===== src/rtl/mem_dma_if.sv =====
`default_nettype none
// ============================================================================
// mem_dma_if : single-port word memory bus between the DMA initiator and RAM.
// Rev 1.0
// ============================================================================
interface mem_dma_if;
   logic [31:0] mem_addr;
   logic        mem_rstrb;
   logic [31:0] mem_rdata;
   logic [31:0] mem_wdata;
   logic [3:0]  mem_wmask;

   modport master (
      output mem_addr,
      output mem_rstrb,
      output mem_wdata,
      output mem_wmask,
      input  mem_rdata
   );

   modport slave (
      input  mem_addr,
      input  mem_rstrb,
      input  mem_wdata,
      input  mem_wmask,
      output mem_rdata
   );
endinterface
`default_nettype wire


===== src/rtl/mem_dma.sv =====
`default_nettype none
// ============================================================================
// mem_dma : word-granular block fill/copy initiator with running write checksum.
// Rev 1.0
// ============================================================================
module mem_dma #(
   parameter int LEN_W = 16
) (
   input  wire logic             clk,
   input  wire logic             reset,
   input  wire logic             start,
   input  wire logic             mode,
   input  wire logic [31:0]      src_addr,
   input  wire logic [31:0]      dst_addr,
   input  wire logic [LEN_W-1:0] len,
   input  wire logic [31:0]      fill_data,
   input  wire logic             abort,
   output logic                  busy,
   output logic                  done,
   output logic                  aborted,
   output logic [31:0]           checksum,
   mem_dma_if.master             bus
);

   typedef enum logic [2:0] {
      S_IDLE  = 3'd0,
      S_READ  = 3'd1,
      S_WRITE = 3'd2,
      S_FILL  = 3'd3,
      S_DONE  = 3'd4
   } state_t;

   state_t           r_state;
   state_t           w_state_nxt;
   logic             r_mode;
   logic [31:0]      r_src;
   logic [31:0]      r_dst;
   logic [LEN_W-1:0] r_len;
   logic [LEN_W-1:0] r_count;
   logic [31:0]      r_pattern;
   logic [31:0]      r_checksum;
   logic             r_aborted;

   logic             w_accept;
   logic             w_active;
   logic             w_write;
   logic             w_last;
   logic [LEN_W-1:0] w_count_inc;
   logic [31:0]      w_addr;
   logic [31:0]      w_wdata;
   logic [3:0]       w_wmask;
   logic             w_rstrb;

   // The aborted cycle still reports busy, so a new start is only taken after it.
   assign w_accept    = (r_state == S_IDLE) && !r_aborted && start;
   assign w_active    = (r_state == S_READ) || (r_state == S_WRITE) || (r_state == S_FILL);
   assign w_write     = (r_state == S_WRITE) || (r_state == S_FILL);
   assign w_count_inc = r_count + LEN_W'(1);
   assign w_last      = (w_count_inc == r_len);

   always_ff @(posedge clk or posedge reset) begin
      if (reset) begin
         r_state <= S_IDLE;
      end else begin
         r_state <= w_state_nxt;
      end
   end

   // Bus outputs decode from state only, so an async reset drops them at once.
   always_comb begin
      w_state_nxt = r_state;
      w_addr      = 32'h0;
      w_wdata     = 32'h0;
      w_wmask     = 4'h0;
      w_rstrb     = 1'b0;
      case (r_state)
         S_IDLE: begin
            if (w_accept) begin
               if (len == '0)   w_state_nxt = S_DONE;
               else if (mode)   w_state_nxt = S_READ;
               else             w_state_nxt = S_FILL;
            end
         end
         S_READ: begin
            w_addr      = r_src;
            w_rstrb     = 1'b1;
            w_state_nxt = abort ? S_IDLE : S_WRITE;
         end
         S_WRITE: begin
            w_addr      = r_dst;
            w_wmask     = 4'hF;
            w_wdata     = bus.mem_rdata;
            w_state_nxt = abort ? S_IDLE : (w_last ? S_DONE : S_READ);
         end
         S_FILL: begin
            w_addr      = r_dst;
            w_wmask     = 4'hF;
            w_wdata     = r_pattern;
            w_state_nxt = abort ? S_IDLE : (w_last ? S_DONE : S_FILL);
         end
         S_DONE: begin
            w_state_nxt = S_IDLE;
         end
         default: begin
            w_state_nxt = S_IDLE;
         end
      endcase
   end

   always_ff @(posedge clk or posedge reset) begin
      if (reset) begin
         r_mode     <= 1'b0;
         r_src      <= 32'h0;
         r_dst      <= 32'h0;
         r_len      <= '0;
         r_count    <= '0;
         r_pattern  <= 32'h0;
         r_checksum <= 32'h0;
         r_aborted  <= 1'b0;
      end else begin
         r_aborted <= w_active && abort;
         if (w_accept) begin
            r_mode     <= mode;
            r_src      <= src_addr & 32'hFFFF_FFFC;
            r_dst      <= dst_addr & 32'hFFFF_FFFC;
            r_len      <= len;
            r_count    <= '0;
            r_pattern  <= fill_data;
            r_checksum <= 32'h0;
         end else if (w_write) begin
            // Memory commits on this edge even under abort, so the word is counted.
            r_checksum <= r_checksum + w_wdata;
            r_dst      <= r_dst + 32'd4;
            r_count    <= w_count_inc;
            if (r_mode) r_src <= r_src + 32'd4;
         end
      end
   end

   assign busy          = (r_state != S_IDLE) || r_aborted;
   assign done          = (r_state == S_DONE);
   assign aborted       = r_aborted;
   assign checksum      = r_checksum;
   assign bus.mem_addr  = w_addr;
   assign bus.mem_wdata = w_wdata;
   assign bus.mem_wmask = w_wmask;
   assign bus.mem_rstrb = w_rstrb;

endmodule
`default_nettype wire

===== src/flat_wrapper.sv =====
// flat-port wrapper written by rule: the top's interface ports become plain ports
module mem_dma_flat 
#(
   parameter int LEN_W = 16
)
  (clk, reset, start, mode, src_addr, dst_addr, len, fill_data, abort, busy, done, aborted, checksum, bus_mem_addr, bus_mem_rstrb, bus_mem_wdata, bus_mem_wmask, bus_mem_rdata);
  mem_dma_if bus_i ();
  input  wire logic clk;
  input  wire logic reset;
  input  wire logic start;
  input  wire logic mode;
  input  wire logic [31:0] src_addr;
  input  wire logic [31:0] dst_addr;
  input  wire logic [LEN_W-1:0] len;
  input  wire logic [31:0] fill_data;
  input  wire logic abort;
  output logic busy;
  output logic done;
  output logic aborted;
  output logic [31:0] checksum;
  output wire logic [$bits(bus_i.mem_addr)-1:0] bus_mem_addr;
  output wire logic [$bits(bus_i.mem_rstrb)-1:0] bus_mem_rstrb;
  output wire logic [$bits(bus_i.mem_wdata)-1:0] bus_mem_wdata;
  output wire logic [$bits(bus_i.mem_wmask)-1:0] bus_mem_wmask;
  input wire logic [$bits(bus_i.mem_rdata)-1:0] bus_mem_rdata;
  assign bus_mem_addr = bus_i.mem_addr;
  assign bus_mem_rstrb = bus_i.mem_rstrb;
  assign bus_mem_wdata = bus_i.mem_wdata;
  assign bus_mem_wmask = bus_i.mem_wmask;
  assign bus_i.mem_rdata = bus_mem_rdata;
  mem_dma #(.LEN_W(LEN_W)) u_core (.clk(clk), .reset(reset), .start(start), .mode(mode), .src_addr(src_addr), .dst_addr(dst_addr), .len(len), .fill_data(fill_data), .abort(abort), .busy(busy), .done(done), .aborted(aborted), .checksum(checksum), .bus(bus_i));
endmodule

===== config.mk =====
export PLATFORM = ihp-sg13g2
export DESIGN_NAME = mem_dma_flat
export DESIGN_NICKNAME = d
export VERILOG_FILES = /design/src/rtl/mem_dma_if.sv /design/src/rtl/mem_dma.sv /design/src/flat_wrapper.sv
export SDC_FILE = /design/constraint.sdc
export NUM_CORES = 1
export LEC_CHECK = 0
export BUFFER_PORTS_ARGS = -buffer_cell sg13g2_buf_4
export CORE_MARGIN = 24
export CORE_UTILIZATION = 52
export CTS_BUF_LIST = sg13g2_buf_4
export DETAILED_ROUTE_END_ITERATION = 7
export HOLD_SLACK_MARGIN = 0.05
export PLACE_DENSITY = 0.9
export SLEW_MARGIN = 20
export SYNTH_ARGS = -nofsm -noshare
export SYNTH_HDL_FRONTEND = slang
export SYNTH_SLANG_ARGS = --single-unit
export TNS_END_PERCENT = 50

===== constraint.sdc =====
create_clock -name clk -period 3.85 [get_ports clk]
set_clock_uncertainty 0.05 [all_clocks]
set_input_delay 0.77 -clock clk [delete_from_list [all_inputs] [get_ports clk]]
set_output_delay 0.77 -clock clk [all_outputs]
set_load 0.1 [all_outputs]

===== ihp-sg13g2_excerpts/config.mk =====
# Excerpt of ihp-sg13g2/config.mk
# A value set with ?= is a default, which the design's own settings replace.
export DONT_USE_CELLS += \
sg13g2_lgcp_1 \
sg13g2_sighold \
sg13g2_slgcp_1 \
sg13g2_dfrbp_2
export IO_PLACER_V ?= Metal2
export IO_PLACER_H ?= Metal3
export MIN_ROUTING_LAYER    ?= Metal2
export MAX_ROUTING_LAYER    ?= Metal5

===== ihp-sg13g2_excerpts/tech.lef =====
# Excerpt of ihp-sg13g2/lef/sg13g2_tech.lef
LAYER Metal2
  TYPE ROUTING ;
  DIRECTION VERTICAL ;
  PITCH 0.48 ;
  WIDTH 0.20 ;
END Metal2
LAYER Metal3
  TYPE ROUTING ;
  DIRECTION HORIZONTAL ;
  PITCH 0.42 ;
  WIDTH 0.20 ;
END Metal3
LAYER Metal4
  TYPE ROUTING ;
  DIRECTION VERTICAL ;
  PITCH 0.48 ;
  WIDTH 0.20 ;
END Metal4
LAYER Metal5
  TYPE ROUTING ;
  DIRECTION HORIZONTAL ;
  PITCH 0.42 ;
  WIDTH 0.20 ;
END Metal5
# Excerpt of ihp-sg13g2/lef/sg13g2_stdcell.lef
SITE CoreSite
  CLASS CORE ;
  SIZE 0.48 BY 3.78 ;
END CoreSite

===== ihp-sg13g2_excerpts/setRC.tcl =====
# Excerpt of ihp-sg13g2/setRC.tcl
# Resistance in kohm and capacitance in pF, per um of wire. Final timing uses extracted values instead.
set_layer_rc -layer Metal2 -resistance 2.53519E-03 -capacitance 1.69121E-04
set_layer_rc -layer Metal3 -resistance 1.54329E-03 -capacitance 1.82832E-04
set_layer_rc -layer Metal4 -resistance 6.31424E-04 -capacitance 1.66454E-04
set_layer_rc -layer Metal5 -resistance 6.84051E-04 -capacitance 8.57431E-05
set_wire_rc -signal -resistance 2.07259E-03 -capacitance 1.73072E-04
set_wire_rc -clock -resistance 2.48603E-03 -capacitance 1.44812E-04

===== ihp-sg13g2_excerpts/cells.lib =====
/* An excerpt, not the whole library; the values are those that the flow read. It holds, for a
   selection of cell families, the type with the most instances after synthesis of the first run.
   Some cells of the worst setup path after layout of the first run are included. Delay tables are
   given for some arcs of that path, cut to the rows and columns near its slews and loads. Of an
   arc's conditions, only those that set its delay on the path are kept. Everything else is left
   out. */
/* ihp-sg13g2/lib/sg13g2_stdcell_typ_1p20V_25C.lib */
library (sg13g2_stdcell_typ_1p20V_25C) {
  delay_model : table_lookup;
  capacitive_load_unit (1,pf);
  leakage_power_unit : "1pW";
  time_unit : "1ns";
  voltage_unit : "1V";
  nom_temperature : 25;
  nom_voltage : 1.2;
  operating_conditions (sg13g2_stdcell_typ_1p20V_25C) {
    process : 1;
    temperature : 25;
    voltage : 1.2;
  }
  lu_table_template (TIMING_DELAY_7x7ds1) {
    variable_1 : input_net_transition;
    variable_2 : total_output_net_capacitance;
  }
  cell (sg13g2_a22oi_1) {
    area : 10.8486;
    pin (Y) {
      direction : "output";
      function : "!((A1*A2)+(B1*B2))";
      timing () {
        related_pin : "B1";
        timing_sense : negative_unate;
        timing_type : combinational;
        when : "(A1 * !A2)";
        cell_fall (TIMING_DELAY_7x7ds1) {
          index_1 ("0.0966, 0.174, 0.3294");
          index_2 ("0.001, 0.0234");
          values ( \
            "0.0650739, 0.169775", \
            "0.0807496, 0.201356", \
            "0.101953, 0.253105" \
          );
        }
      }
    }
    pin (A1) {
      direction : "input";
      capacitance : 0.00310361;
    }
    pin (A2) {
      direction : "input";
      capacitance : 0.00309569;
    }
    pin (B1) {
      direction : "input";
      capacitance : 0.00303787;
    }
    pin (B2) {
      direction : "input";
      capacitance : 0.00301539;
    }
  }
  cell (sg13g2_buf_1) {
    area : 7.2576;
    pin (X) {
      direction : "output";
      function : "A";
      timing () {
        related_pin : "A";
        timing_sense : positive_unate;
        timing_type : combinational;
        cell_rise (TIMING_DELAY_7x7ds1) {
          index_1 ("0.174, 0.3294, 0.6408");
          index_2 ("0.039, 0.0648, 0.108");
          values ( \
            "0.214343, 0.286279, 0.406452", \
            "0.246186, 0.317797, 0.437829", \
            "0.292117, 0.363637, 0.483223" \
          );
        }
      }
    }
    pin (A) {
      direction : "input";
      capacitance : 0.00226339;
    }
  }
  cell (sg13g2_dfrbpq_1) {
    area : 48.9888;
    cell_leakage_power : 510.516;
    pin (Q) {
      direction : "output";
      function : "IQ";
      timing () {
        related_pin : "CLK";
        timing_sense : non_unate;
        timing_type : rising_edge;
        cell_rise (TIMING_DELAY_7x7ds1) {
          index_1 ("0.0186, 0.0966, 0.174");
          index_2 ("0.0234, 0.039, 0.0648, 0.108");
          values ( \
            "0.221556, 0.264872, 0.336742, 0.456284", \
            "0.259702, 0.303134, 0.374646, 0.494267", \
            "0.28525, 0.328671, 0.400172, 0.519756" \
          );
        }
      }
    }
    pin (CLK) {
      direction : "input";
      capacitance : 0.00276968;
    }
    pin (D) {
      direction : "input";
      capacitance : 0.00141962;
    }
    pin (RESET_B) {
      direction : "input";
      capacitance : 0.00508666;
    }
    ff (IQ,IQN) {
      clear : "RESET_B'";
      clocked_on : "CLK";
      next_state : "D";
    }
  }
  cell (sg13g2_inv_1) {
    area : 5.4432;
    cell_leakage_power : 63.0032;
    pin (Y) {
      direction : "output";
      function : "!(A)";
      timing () {
        related_pin : "A";
        timing_sense : negative_unate;
        timing_type : combinational;
        cell_rise (TIMING_DELAY_7x7ds1) {
          index_1 ("0.0186, 0.0966, 0.174");
          index_2 ("0.001, 0.0234");
          values ( \
            "0.0205647, 0.0848969", \
            "0.0398334, 0.127379", \
            "0.0494593, 0.16103" \
          );
        }
        cell_fall (TIMING_DELAY_7x7ds1) {
          index_1 ("0.0966, 0.174, 0.3294, 0.6408");
          index_2 ("0.001, 0.0234, 0.039, 0.0648");
          values ( \
            "0.0396842, 0.11785, 0.155482, 0.21366", \
            "0.0504068, 0.151895, 0.196172, 0.259858", \
            "0.0639681, 0.20284, 0.259958, 0.33725", \
            "0.0825663, 0.278092, 0.355484, 0.457674" \
          );
        }
      }
    }
    pin (A) {
      direction : "input";
      capacitance : 0.00286745;
    }
  }
  cell (sg13g2_mux2_1) {
    area : 18.144;
    cell_leakage_power : 246.339;
    pin (X) {
      direction : "output";
      function : "(!S*A0)+(S*A1)";
    }
    pin (A0) {
      direction : "input";
      capacitance : 0.00278055;
    }
    pin (A1) {
      direction : "input";
      capacitance : 0.00288461;
    }
    pin (S) {
      direction : "input";
      capacitance : 0.00505031;
    }
  }
  cell (sg13g2_nand2_1) {
    area : 7.2576;
    cell_leakage_power : 81.2456;
    pin (Y) {
      direction : "output";
      function : "!(A*B)";
    }
    pin (A) {
      direction : "input";
      capacitance : 0.00288593;
    }
    pin (B) {
      direction : "input";
      capacitance : 0.00297812;
    }
  }
  cell (sg13g2_nor3_1) {
    area : 9.072;
    pin (Y) {
      direction : "output";
      function : "!(A+B+C)";
      timing () {
        related_pin : "A";
        timing_sense : negative_unate;
        timing_type : combinational;
        cell_rise (TIMING_DELAY_7x7ds1) {
          index_1 ("0.0966, 0.174");
          index_2 ("0.039, 0.0648");
          values ( \
            "0.439952, 0.666129", \
            "0.461865, 0.68812" \
          );
        }
      }
    }
    pin (A) {
      direction : "input";
      capacitance : 0.00301098;
    }
    pin (B) {
      direction : "input";
      capacitance : 0.00302226;
    }
    pin (C) {
      direction : "input";
      capacitance : 0.00289876;
    }
  }
  cell (sg13g2_o21ai_1) {
    area : 9.072;
    cell_leakage_power : 126.64;
    pin (Y) {
      direction : "output";
      function : "!((A1+A2)*B1)";
    }
    pin (A1) {
      direction : "input";
      capacitance : 0.00337155;
    }
    pin (A2) {
      direction : "input";
      capacitance : 0.0033406;
    }
    pin (B1) {
      direction : "input";
      capacitance : 0.00320963;
    }
  }
}

* After elaboration in Yosys (flattened, before gate mapping)
Index checks and enable logic that the tools add are counted.
Storage, ports and cells: flip-flop bits (word level) 165, latch bits 0, RAM bits 0, bits in read-only memories 0, output and inout bits 104, word-level logic and storage cells 56, memories kept 0
Operators by class: $add $sub $neg 4, multiply operators 0, div/mod/pow operators 0, magnitude comparators 0, eq/ne operators 6, shift-type cells 0, mux-type cells 22, bitwise operators 0, reduce and logical (&&, ||, !) cells 15
Operators by type and width (number):
- $mux W32 | 7
- $pmux W32 S2 | 2
- $add A32 B3 Y32 const B | 2
- $add A32 B32 Y32 | 1
- $mux W16 | 2
- $mux W3 | 6
- $add A16 B1 Y16 const B | 1
- $eq A16 B16 Y1 | 1
- $logic_not A16 Y1 | 1
- $pmux W3 S4 | 1
- $eq A3 B2 Y1 const B | 2
- $logic_or A1 B1 Y1 | 4
- $mux W2 | 2
- $mux W4 | 1
- $reduce_bool A2 Y1 | 2
- $eq A3 B1 Y1 const B | 1
- $eq A3 B3 Y1 const B | 1
- $logic_and A1 B1 Y1 | 3
- $logic_not A3 Y1 | 1
- $reduce_bool A3 Y1 | 1
- $ne A2 B1 Y1 const B | 1
- $reduce_and A2 Y1 | 1
- $reduce_or A2 Y1 | 1
- $logic_not A1 Y1 | 1
- $mux W1 | 1

* Logic depth before layout (Yosys ltp)
Gate-level depths: netlist of the first run.
depth after elaboration 5, gate-level depth with buffers 20, mapped depth without buffers 15

* Least setup slack after synthesis of the first run
Ideal clock, no wire load.
path kind input-to-reg, start input port bus_mem_rdata[19], end register u_core.r_checksum[31], in the netlist u_core.checksum[31], arrival 2813 ps, required time 3678 ps, setup slack 865 ps, stages on the path 13, buffers on the path 0, cells stage by stage nand2b_1 a21oi_1 nor2_1 nand2b_1 nor3_1 a21oi_1 a21o_1 a21oi_2 nor2_2 a221oi_1 or3_1 and4_1 o21ai_1
Between the ends: cells in the longest elaborated chain, start to end 4
Ends and longest elaborated chain:
- start, declared | line flat_wrapper.sv:25 | input wire logic [$bits(bus_i.mem_rdata)-1:0] bus_mem_rdata;
- $pmux W32 S2 | line mem_dma.sv:76 | case (r_state)
- net bus_mem_wdata[19] | line flat_wrapper.sv:23 | output wire logic [$bits(bus_i.mem_wdata)-1:0] bus_mem_wdata;
- $add A32 B32 Y32 | line mem_dma.sv:132 | r_checksum <= r_checksum + w_wdata;
- $mux W32 | line mem_dma.sv:130 | end else if (w_write) begin
- $mux W32 | line mem_dma.sv:122 | if (w_accept) begin
- end signal, assigned | line mem_dma.sv:132
- end, declared | line mem_dma.sv:41 | logic [31:0] r_checksum;
The timed path passes the listed nets, and every way through them passes these cells. The select of a mux whose other input is x is not followed. A chain may end at the register's enable or synchronous reset.

* Worst setup path after layout of the first run
start register u_core.r_state[0], end output port bus_mem_addr[30]
Between the ends: cells in the longest elaborated chain, start to end 3
Ends and longest elaborated chain:
- start, declared | line mem_dma.sv:33 | state_t r_state;
- start signal, assigned | line mem_dma.sv:65 | r_state <= w_state_nxt;
- $eq A3 B2 Y1 | line mem_dma.sv:76
- $reduce_or A2 Y1 (no source line)
- $pmux W32 S2 * | line mem_dma.sv:76
- end, declared | line flat_wrapper.sv:21 | output wire logic [$bits(bus_i.mem_addr)-1:0] bus_mem_addr;
Every way passes the cells marked *; elsewhere a longest branch is shown, timed or not.

* Use of the excerpt's cells after synthesis of the first run
Cells by type:
- nand2_1 | number 168, area 1219.3 um2
- dfrbpq_1 | number 161, area 7887.2 um2
- o21ai_1 | number 137, area 1242.9 um2
- mux2_1 | number 91, area 1651.1 um2
- inv_1 | number 81, area 440.9 um2
- buf_1 | number 63, area 457.2 um2
- a22oi_1 | number 53, area 575.0 um2
- nor3_1 | number 26, area 235.9 um2
- other types (31) | number 454, area 5096.6 um2
- all cells | number 1234, area 18806.1 um2

* Worst setup path after layout of the first run, arc by arc
Extracted parasitics: loads include the wires, and delays are computed at the effective capacitance, not at the whole load.
Launch: path kind reg-to-output, clock arrival at the launching flip-flop 0.3918 ns
Arcs:
- dfrbpq_1 | timing arc CLK to Q, edge in and out rise to rise, wire delay to the input 0.0000 ns, input transition 0.0388 ns, fanout 7, output load 0.0539 pF, cell delay 0.3149 ns
- buf_1 | timing arc A to X, edge in and out rise to rise, wire delay to the input 0.0008 ns, input transition 0.2227 ns, fanout 7, output load 0.0476 pF, cell delay 0.2476 ns
- inv_1 | timing arc A to Y, edge in and out rise to fall, wire delay to the input 0.0003 ns, input transition 0.1991 ns, fanout 4, output load 0.0333 pF, cell delay 0.1893 ns
- nor3_1 | timing arc A to Y, edge in and out fall to rise, wire delay to the input 0.0002 ns, input transition 0.1407 ns, fanout 6, output load 0.0429 pF, cell delay 0.4856 ns
- buf_1 | timing arc A to X, edge in and out rise to rise, wire delay to the input 0.0022 ns, input transition 0.5531 ns, fanout 8, output load 0.0421 pF, cell delay 0.2876 ns
- a22oi_1 | timing arc B1 to Y, edge in and out rise to fall, wire delay to the input 0.0006 ns, input transition 0.1785 ns, fanout 1, output load 0.0056 pF, cell delay 0.1062 ns
- inv_1 | timing arc A to Y, edge in and out fall to rise, wire delay to the input 0.0001 ns, input transition 0.0757 ns, fanout 1, output load 0.0047 pF, cell delay 0.0482 ns
- buf_4 | timing arc A to X, edge in and out rise to rise, wire delay to the input 0.0000 ns, input transition 0.0374 ns, fanout 1, output load 0.1082 pF, cell delay 0.1647 ns
End of the path: arrival 2.2436 ns, required time 3.0300 ns, setup slack 0.7864 ns

==> results.json, run 1 <==
{
  "comb_power_share_pct": 47.4,
  "powerDensity_nw_per_um2": 383.6,
  "die_w_um": 238.2,
  "drt-pass1-iter-count": 5,
  "grt_pass1_vias": 9646,
  "ys.flop_type": "dfrbpq_1",
  "synth.distinct_cells": 39,
  "cts_tree": "done",
  "core_region_area_um2": 35210,
  "drive_gt1_share_pct": 20.59,
  "synth_top_cell_by_area": "dfrbpq_1",
  "cts_made_buffers": 49,
  "p_int_mw": 5.146,
  "io_buffers": 246,
  "finalWirelength_um": 45120,
  "drv_fanout": 1,
  "route.detailed.drc": 0,
  "avgSynthCellArea_um2": 15.24,
  "reg2reg_depth": 17,
  "period_share_pct": 79.57,
  "drv_cap": 0,
  "clock_sinks": 161,
  "dpl_cell_area_um2": 22170,
  "synthTopCellsByArea": "dfrbpq_1 42%, mux2_1 8.8%, o21ai_1 6.6%",
  "drt-vias-per-instance": 6.336,
  "hold_viol_final": 0,
  "status": "complete, but fails checks",
  "synth_top_area_share_pct": 41.94,
  "cts_setup_buffers": 0,
  "path_depth": 7,
  "crit_family": "buffers and inverters",
  "fin_crit_ns": 3.064,
  "clock_latency_ns": 0.39,
  "p_clk_share_pct": 10.1,
  "peakVddDrop_mv": 5.633,
  "final_nets": 1685,
  "grt_antenna_before_repair": 0,
  "slew_violations": 0,
  "pwr-share-seq_pct": 42.5,
  "grt_pass1_wl_um": 68570,
  "critPathLaunchType": "flip-flop",
  "overflow": 0,
  "clkSlewWorstSetupHoldPaths_ns": 0.04,
  "cts_hold_buf": 0,
  "cp.required_ns": 3.03,
  "path_max_fanout": 8,
  "clockRootBuffer": "buf_4",
  "slew_headroom_pct": 77.94,
  "setup_violations": 0,
  "worst_setup_path_end_kind": "output pin",
  "wl_per_cell_um": 29.39,
  "cp.arrival_ns": 2.24,
  "fill_cells": 1722,
  "antenna_left": 0,
  "crit_buf_inv": 5,
  "post_synth_instance_area_um2": 18810,
  "ctsResizeCount": 0,
  "grt_max_degree": 17,
  "grt_use_total_pct": 10.26,
  "diodes": 0,
  "violations": "max-fanout violations",
  "ys_ff_latch": 161,
  "hold_path_depth": 2,
  "max_freq_mhz": 326.4,
  "routabilityCongestion": 0.6031,
  "tightest_slew_ns": 0.5531,
  "power_switching_mw": 3.632,
  "fp.dieArea_um2": 56730,
  "path_class": "reg -> out",
  "pin_count": 253,
  "htreeDepth": 5,
  "worstPathCellList": "buf_1 > inv_1 > nor3_1 > buf_1 > a22oi_1 > inv_1 > buf_4",
  "finalPower_mw": 8.779,
  "vias": 9725,
  "rows": 49,
  "min_path_type": "reg -> reg",
  "swShare_pct": 41.37,
  "syn2layout_area_growth_pct": 21.69,
  "clk_path_buf_depth": 3,
  "p_leak_nw": 938.1,
  "synth_warnings": 1,
  "chipHeight_um": 238.2,
  "tap_cells": 0,
  "multi_input_area_um2": 9507,
  "stdcell_area_um2": 22890,
  "cp_slowest_cell": "nor3_1",
  "regArea_um2": 7887,
  "cpPeakStageDelay_ns": 0.49,
  "yosysSeqAreaShare_pct": 41.94,
  "syn_inst": 1234,
  "setup_tns_ns": 0,
  "dp_hpwl_um": 36790,
  "rsz0062_at_grt": "false",
  "initial_core_util_pct": 53.42,
  "drt-initial-drc-count": 650
}
final timing paths:
path | from | endpoint | slack [ns]
min in group asynchronous | reset | u_core.r_dst[2] | 0.82
worst max-delay path | u_core.r_state[0] | bus_mem_addr[30] | 0.79
worst max register to register | u_core.r_state[2] | u_core.checksum[26] | 0.84
max in group asynchronous | reset | u_core.r_pattern[4] | 2.16
worst min register to register | u_core.r_dst[31] | u_core.r_dst[31] | 0.26
worst min-delay path | u_core.r_dst[31] | u_core.r_dst[31] | 0.26
flip-flops by register name (all words and copies together), names as in the netlist:
signal / flops
u_core.r_src: 30
u_core.r_mode: 1
u_core.r_state: 3
u_core.r_pattern: 32
u_core.checksum: 32
u_core.r_dst: 30
u_core.r_count: 16
u_core.r_len: 16
u_core.aborted: 1
power by group through the flow:
| stage | combinational [mW] | sequential, mW | clock (mW) |
|---|---|---|---|
| 3_5_place_dp | 4.13 | 3.75 | 0 |
| 3_3_place_gp | 4.04 | 3.71 | 0 |
| 4_1_cts | 4.16 | 3.73 | 0.893 |
| 5_1_grt | 4.44 | 3.80 | 0.967 |
| 6_report | 4.16 | 3.73 | 0.886 |
| 2_1_floorplan | 2.73 | 4.06 | 0 |
per-layer routing:
| metal | vias to the layer above | global-route usage [%] | routed length [um] | part of all wire (%) |
|---|---|---|---|---|
| Metal1 | 4933 | - | - | - |
| Metal4 | 0 | 0.1662 | 1627 | 3.6 |
| Metal5 | - | 0 | 0 | 0 |
| Metal2 | 4499 | 25.80 | 23500 | 52 |
| Metal3 | 293 | 16.11 | 19990 | 44 |
worst register-to-register path, stage by stage, from the launching register on:
cell and delay (ns):
dfrbpq_1 0.22, nand2b_2 0.16, inv_2 0.09, buf_1 0.16, buf_1 0.19, buf_1 0.21, nand2_1 0.21, xnor2_1 0.12
nand3_1 0.18, nor4_1 0.16, a221oi_1 0.22, a221oi_1 0.37, o21ai_1 0.11, nand2_1 0.10, a21oi_2 0.09, mux2_1 0.15
nand2_1 0.05, o21ai_1 0.05
through the flow:
stage | cells | util (%) | setup WS (ns) | hold WS [ns]
2_1_floorplan | 1235 | - | 0.08244 | 0.2298
3_3_place_gp | 1485 | 62.97 | 0.8692 | 0.2463
3_5_place_dp | 1485 | 62.97 | 0.7715 | 0.2546
4_1_cts | 1535 | 65.01 | 0.7723 | 0.2607
5_1_grt | 1535 | 65.01 | 0.5896 | 0.2808
6_report | 1535 | 65.01 | 0.7864 | 0.2631
cell usage after synthesis (6+ instances only):
| cell | n |
|---|---|
| buf_2 | 12 |
| nor3_1 | 26 |
| nand2_1 | 168 |
| nand3_1 | 35 |
| nor2_1 | 63 |
| a21oi_1 | 54 |
| nor2b_1 | 9 |
| xor2_1 | 41 |
| buf_8 | 8 |
| mux2_1 | 91 |
| o21ai_1 | 137 |
| and3_1 | 20 |
| inv_1 | 81 |
| buf_4 | 13 |
| and2_1 | 26 |
| nand2b_1 | 21 |
| xnor2_1 | 52 |
| a21oi_2 | 6 |
| a22oi_1 | 53 |
| buf_1 | 63 |
| a21o_1 | 23 |
| and4_1 | 10 |
| nor4_1 | 11 |
| or2_1 | 7 |
| nand4_1 | 13 |
| dfrbpq_1 | 161 |
| a221oi_1 | 8 |
cells by family (layout without fill, tap and decap cells):
group / after synthesis / after routing / share of synthesized area [%]
muxes: 91 / 91 / 8.780
other: 1 / 2 / 0.03859
and+or+nand+nor: 427 / 427 / 19.68
AOI/OAI and AO/OA: 281 / 281 / 14.91
DFF: 161 / 161 / 41.94
buffers and inverters: 180 / 480 / 7.477
xor gates and xnor gates: 93 / 93 / 7.178
cells in the final DEF (no fill, tap or decap), types with 11 or more instances in the layout:
cell type	netlist	routed
nand3_1	35	35
nand2b_1	21	21
nor4_1	11	11
nor3_1	26	26
nor2_1	63	63
xnor2_1	52	52
a22oi_1	53	53
and3_1	20	20
nand4_1	13	13
inv_1	81	82
xor2_1	41	41
buf_1	63	99
dfrbpq_1	161	161
a21o_1	23	23
and2_1	26	26
a21oi_1	54	54
buf_4	13	295
nand2_1	168	168
mux2_1	91	91
o21ai_1	137	137
final cells by class:
cell class                 instances  area share, %
multi-input combinational        892          41.54
sequential                       161          34.46
timing repair buffer             346          18.78
clock buffer                      49          3.108
inverter                          84          2.022
tie                                2        0.06342
clock inverter                     1        0.02378
No activity file was read; power rests on OpenSTA's default activity.
==> inputs of run 2 (changes only) <==
==> constraint.sdc (replaced) <==
create_clock -name clk -period 2.8 [get_ports clk]
set_clock_uncertainty 0.05 [all_clocks]
set_input_delay 0.56 -clock clk [delete_from_list [all_inputs] [get_ports clk]]
set_output_delay 0.56 -clock clk [all_outputs]
set_load 0.1 [all_outputs]
==> results.json, run 2 (same netlist as run 1, synthesis figures left out) <==
{
  "status": "complete, but fails checks",
  "violations": "max-fanout violations",
  "drv_fanout": 1,
  "min-delay-start": "u_core.r_dst[31]",
  "timing.rr.end": "u_core.r_src[31]",
  "timing.hold.ws_ns": 0.2667,
  "powerDensity_nw_per_um2": 526.3,
  "wl_per_cell_um": 29.69,
  "cts_hold_buf": 0,
  "rows": 49,
  "regToRegSetupSlack_ns": 0.15,
  "clk_path_buf_depth": 3,
  "grt_pass1_vias": 9658,
  "syn2layout_area_growth_pct": 22.76,
  "most-common-layout-cells": "297 x buf_4, 167 x nand2_1, 160 x dfrbpq_1",
  "peakVddDrop_mv": 10.30,
  "min_path_type": "reg -> reg",
  "max_freq_mhz": 377.7,
  "grt_use_total_pct": 10.40,
  "die_w_um": 238.2,
  "grt_antenna_before_repair": 0,
  "critPathLaunchType": "flip-flop",
  "drt-pass1-iter-count": 5,
  "pin_count": 253,
  "fin_crit_ns": 2.648,
  "fp.dieArea_um2": 56730,
  "antenna_left": 0,
  "dp_hpwl_um": 37500,
  "clockRootBuffer": "buf_4",
  "tap_cells": 0,
  "hold_path_end": "u_core.r_dst[31]",
  "p_leak_nw": 928.6,
  "worst_setup_path_end_kind": "flip-flop",
  "cp.required_ns": 3.01,
  "drv_cap": 0,
  "path_class": "reg -> reg",
  "drt-initial-drc-count": 637,
  "route.detailed.drc": 0,
  "reg2reg_depth": 13,
  "grt_max_degree": 17,
  "routabilityCongestion": 0.6045,
  "chipHeight_um": 238.2,
  "io_buffers": 246,
  "layout_commonest_cell": "buf_4",
  "htreeDepth": 5,
  "grt_pass1_wl_um": 69110,
  "cts_tree": "done",
  "overflow": 0,
  "hold_viol_final": 0,
  "drt-vias-per-instance": 6.346,
  "slew_violations": 0,
  "path_max_fanout": 5,
  "hold_path_depth": 2,
  "period_share_pct": 94.56,
  "final_nets": 1706,
  "setup_violations": 0,
  "core_region_area_um2": 35210,
  "final.setup.worst_slack_ns": 0.1522,
  "reg2reg_from": "u_core.r_state[1]",
  "cp.arrival_ns": 2.86,
  "drive_gt1_share_pct": 21.40,
  "diodes": 0,
  "tightest_slew_ns": 0.4816,
  "cts_made_buffers": 49,
  "clock_sinks": 161,
  "clkSlewWorstSetupHoldPaths_ns": 0.04,
  "slew_headroom_pct": 80.79,
  "pre_cts_ws_ns": 0.08109,
  "finalWirelength_um": 46190,
  "initial_core_util_pct": 53.42,
  "vias": 9875,
  "clock_latency_ns": 0.40
}
-- run 2: changes by cell type in the layout (fill, tap and decap cells not counted), sizes merged --
| cell | delta |
|---|---|
| buf | +21 |
-- run 2: layer usage --
layer   routed length, um  track usage, %  up-vias
Metal1                  -               -     4981
Metal2              24210           26.34     4550
Metal3              20140           16.20      344
Metal4               1844          0.1133        0
Metal5                  0               0        -
-- run 2: what timing repair did --
action | CTS | global route
gates resized for setup | 0 | 8
endpoints found under the setup margin | 0 | 22
setup buffers | 0 | 4
-- run 2: area by class of cell --
type / instances / area (um2)
clock inverters: 1 / 5.443
inverters: 84 / 464.5
repair buffers: 367 / 4483
fillers: 1705 / 12120
clock buffers: 49 / 711.2
multi-input cells: 892 / 9520
flip-flops and latches: 161 / 7889
tie cells: 2 / 14.52
-- run 2: how the worst max path moves through the flow --
stage / from / endpoint / slack, ns / cells past startpoint
final: u_core.r_state[1] / u_core.r_src[31] / 0.15 / 13
after global routing: u_core.r_state[1] / u_core.r_src[31] / -0.009 / 13
after CTS: u_core.r_state[2] / u_core.checksum[26] / 0.08 / 16
after detailed placement: bus_mem_rdata[3] / u_core.checksum[26] / 0.08 / 15
after global placement: bus_mem_rdata[3] / u_core.checksum[26] / 0.14 / 15
after floorplan: bus_mem_rdata[19] / u_core.checksum[31] / 0.03 / 13
-- run 2: stage by stage --
stage	power (mW)	utilization (%)	std cells	setup TNS (ns)	cell area (um2)
3_5_place_dp	10.90	63.37	1502	0	22310
2_1_floorplan	9.307	-	1235	0	18820
3_3_place_gp	10.71	63.37	1502	0	22310
4_1_cts	12.12	65.41	1552	0	23030
5_1_grt	12.72	65.58	1556	-0.009237	23090
6_report	12.15	65.58	1556	0	23090
-- run 2: worst max-delay path, stage by stage, from the launching register on --
cell      delay (ns)
dfrbpq_1        0.25
nand3b_1        0.18
nor4_2          0.23
nand4_1         0.23
or4_1           0.29
nor2_2          0.12
and4_2          0.24
and3_2          0.17
and3_2          0.16
and2_2          0.12
and3_2          0.17
nand3_1         0.10
xor2_1          0.12
o21ai_1         0.09
-- run 2: power by group --
group | total [mW] | switching (mW) | internal, mW
combinational | 5.80 | 3.80 | 2.00
clock | 1.21 | 0.569 | 0.640
sequential | 5.14 | 0.660 | 4.48
total | 12.2 | 5.03 | 7.12
==> inputs of run 3 (changes only) <==
--- a/config.mk
+++ b/config.mk
@@ -6,12 +6,13 @@
 export NUM_CORES = 1
 export LEC_CHECK = 0
 export BUFFER_PORTS_ARGS = -buffer_cell sg13g2_buf_4
+export CORE_ASPECT_RATIO = 0.9
 export CORE_MARGIN = 24
-export CORE_UTILIZATION = 52
+export CORE_UTILIZATION = 57
 export CTS_BUF_LIST = sg13g2_buf_4
 export DETAILED_ROUTE_END_ITERATION = 7
 export HOLD_SLACK_MARGIN = 0.05
-export PLACE_DENSITY = 0.9
+export PLACE_DENSITY = 0.94
 export SLEW_MARGIN = 20
 export SYNTH_ARGS = -nofsm -noshare
 export SYNTH_HDL_FRONTEND = slang
==> constraint.sdc (replaced) <==
create_clock -name clk -period 2.9 [get_ports clk]
set_clock_uncertainty 0.05 [all_clocks]
set_input_delay 0.58 -clock clk [delete_from_list [all_inputs] [get_ports clk]]
set_output_delay 0.58 -clock clk [all_outputs]
set_load 0.1 [all_outputs]
==> results.json, run 3 (same netlist as run 1, synthesis figures left out) <==
{
  "min_path_type": "reg -> reg",
  "route.detailed.drc": 0,
  "diodes": 0,
  "pin_count": 253,
  "dpl_cell_area_um2": 22190,
  "io_buffers": 246,
  "pre_cts_ws_ns": 0.08003,
  "dp_hpwl_um": 37290,
  "cts_hold_buf": 0,
  "crit_buf_inv": 0,
  "final.setup.worst_slack_ns": 0.1848,
  "grt_antenna_before_repair": 0,
  "critPathLaunchType": "flip-flop",
  "grt_max_degree": 17,
  "drt-pass1-iter-count": 4,
  "tap_cells": 0,
  "critPathLaunch": "u_core.r_state[1]",
  "clkSlewWorstSetupHoldPaths_ns": 0.04,
  "hold_viol_final": 0,
  "grt_pass1_vias": 9664,
  "grt_use_total_pct": 11.10,
  "min-delay-start": "u_core.r_pattern[29]",
  "status": "complete, but fails checks",
  "path_class": "reg -> reg",
  "syn2layout_area_growth_pct": 22.03,
  "cts_tree": "done",
  "setup_violations": 0,
  "peakVddDrop_mv": 12.19,
  "tightest_slew_ns": 0.4042,
  "worstPathCellList": "nand3b_1 > nor4_2 > nand4_1 > or4_1 > nor2_2 > and4_2 > and3_2 > and3_2 > and2_2 > and3_2 > nand3_1 > xor2_1 > o21ai_1",
  "fp.dieArea_um2": 52760,
  "timing.hold.ws_ns": 0.2700,
  "stdcell_area_um2": 22950,
  "layout_commonest_cell": "buf_4",
  "chipHeight_um": 220.3,
  "clockRootBuffer": "buf_4",
  "drt-vias-per-instance": 6.334,
  "timing.rr.end": "u_core.r_src[31]",
  "core_region_area_um2": 31770,
  "fin_crit_ns": 2.715,
  "finalWirelength_um": 45830,
  "clk_path_buf_depth": 3,
  "htreeDepth": 5,
  "die_w_um": 239.5,
  "drv_fanout": 1,
  "cts_made_buffers": 49,
  "max_freq_mhz": 368.3,
  "drive_gt1_share_pct": 21.28,
  "rows": 44,
  "cpPeakStageDelay_ns": 0.30,
  "worst_setup_path_end_kind": "flip-flop",
  "final_nets": 1691,
  "slew_headroom_pct": 83.88,
  "vias": 9761,
  "p_leak_nw": 725.6,
  "antenna_left": 0,
  "crit_path_frequent_cell": "and3_2",
  "initial_core_util_pct": 59.19,
  "period_share_pct": 93.63,
  "reg2reg_from": "u_core.r_state[1]",
  "stdcell_count": 1541,
  "powerDensity_nw_per_um2": 509.6,
  "routabilityCongestion": 0.5957,
  "wl_per_cell_um": 29.74,
  "cp.arrival_ns": 2.92,
  "clock_sinks": 161,
  "most-common-layout-cells": "295 x buf_4, 168 x nand2_1, 161 x dfrbpq_1",
  "overflow": 0,
  "clock_latency_ns": 0.39,
  "grt_pass1_wl_um": 68230,
  "reg2reg_depth": 13,
  "final_core_util_pct": 72.24,
  "crit_end": "u_core.r_src[31]",
  "crit_family": "simple AND/OR/NAND/NOR gates",
  "cp.required_ns": 3.11,
  "cp_slowest_cell": "or4_1",
  "path_max_fanout": 5,
  "rsz0062_at_grt": "true",
  "violations": "max-fanout violations",
  "path_depth": 13,
  "slew_violations": 0,
  "place_inst": 1487,
  "drt-initial-drc-count": 686,
  "drv_cap": 0,
  "regToRegSetupSlack_ns": 0.18
}
[run 3: cell type report]
type                    count  area (um2)
clock inverters             1       5.443
clock buffers              49       711.2
inverters                  84       466.3
tie cells                   2       14.52
multi-input cells         892        9507
repair buffers            352        4360
fillers                  1426        8822
flip-flops and latches    161        7887
[run 3: power breakdown]
part	internal [mW]	switching [mW]
clock network	0.618	0.569
registers	4.33	0.629
logic	1.90	3.65
total	6.85	4.85
[run 3: worst min path at each step]
stage	slack (ns)	cells past startpoint	end
finish	0.27	1	u_core.r_pattern[29]
global route	0.25	3	u_core.r_dst[4]
CTS	0.27	1	u_core.r_pattern[29]
detailed placement	0.26	1	u_core.r_pattern[2]
global placement	0.25	2	u_core.r_dst[31]
floorplan	0.23	2	u_core.r_dst[31]
[run 3: layer usage]
metal	GRT usage, %	vias up	wire, um
Metal5	0	-	63
Metal4	0.3232	9	1975
Metal3	18.09	379	20800
Metal2	26.98	4430	23000
Metal1	-	4943	-
[run 3: repair_timing]
| action | 4_1_cts | 5_1_grt |
|---|---|---|
| hold endpoints to repair | 0 | 0 |
| gates resized for setup | 0 | 5 |
| setup buffers | 0 | 4 |
| endpoints found under the setup margin | 0 | 13 |
[run 3: through the flow]
| step | setup TNS [ns] | total power [mW] |
|---|---|---|
| after floorplan | 0 | 8.986 |
| after global placement | 0 | 10.29 |
| after detailed placement | 0 | 10.48 |
| after CTS | 0 | 11.66 |
| after global routing | -0.008510 | 12.20 |
| final | 0 | 11.70 |
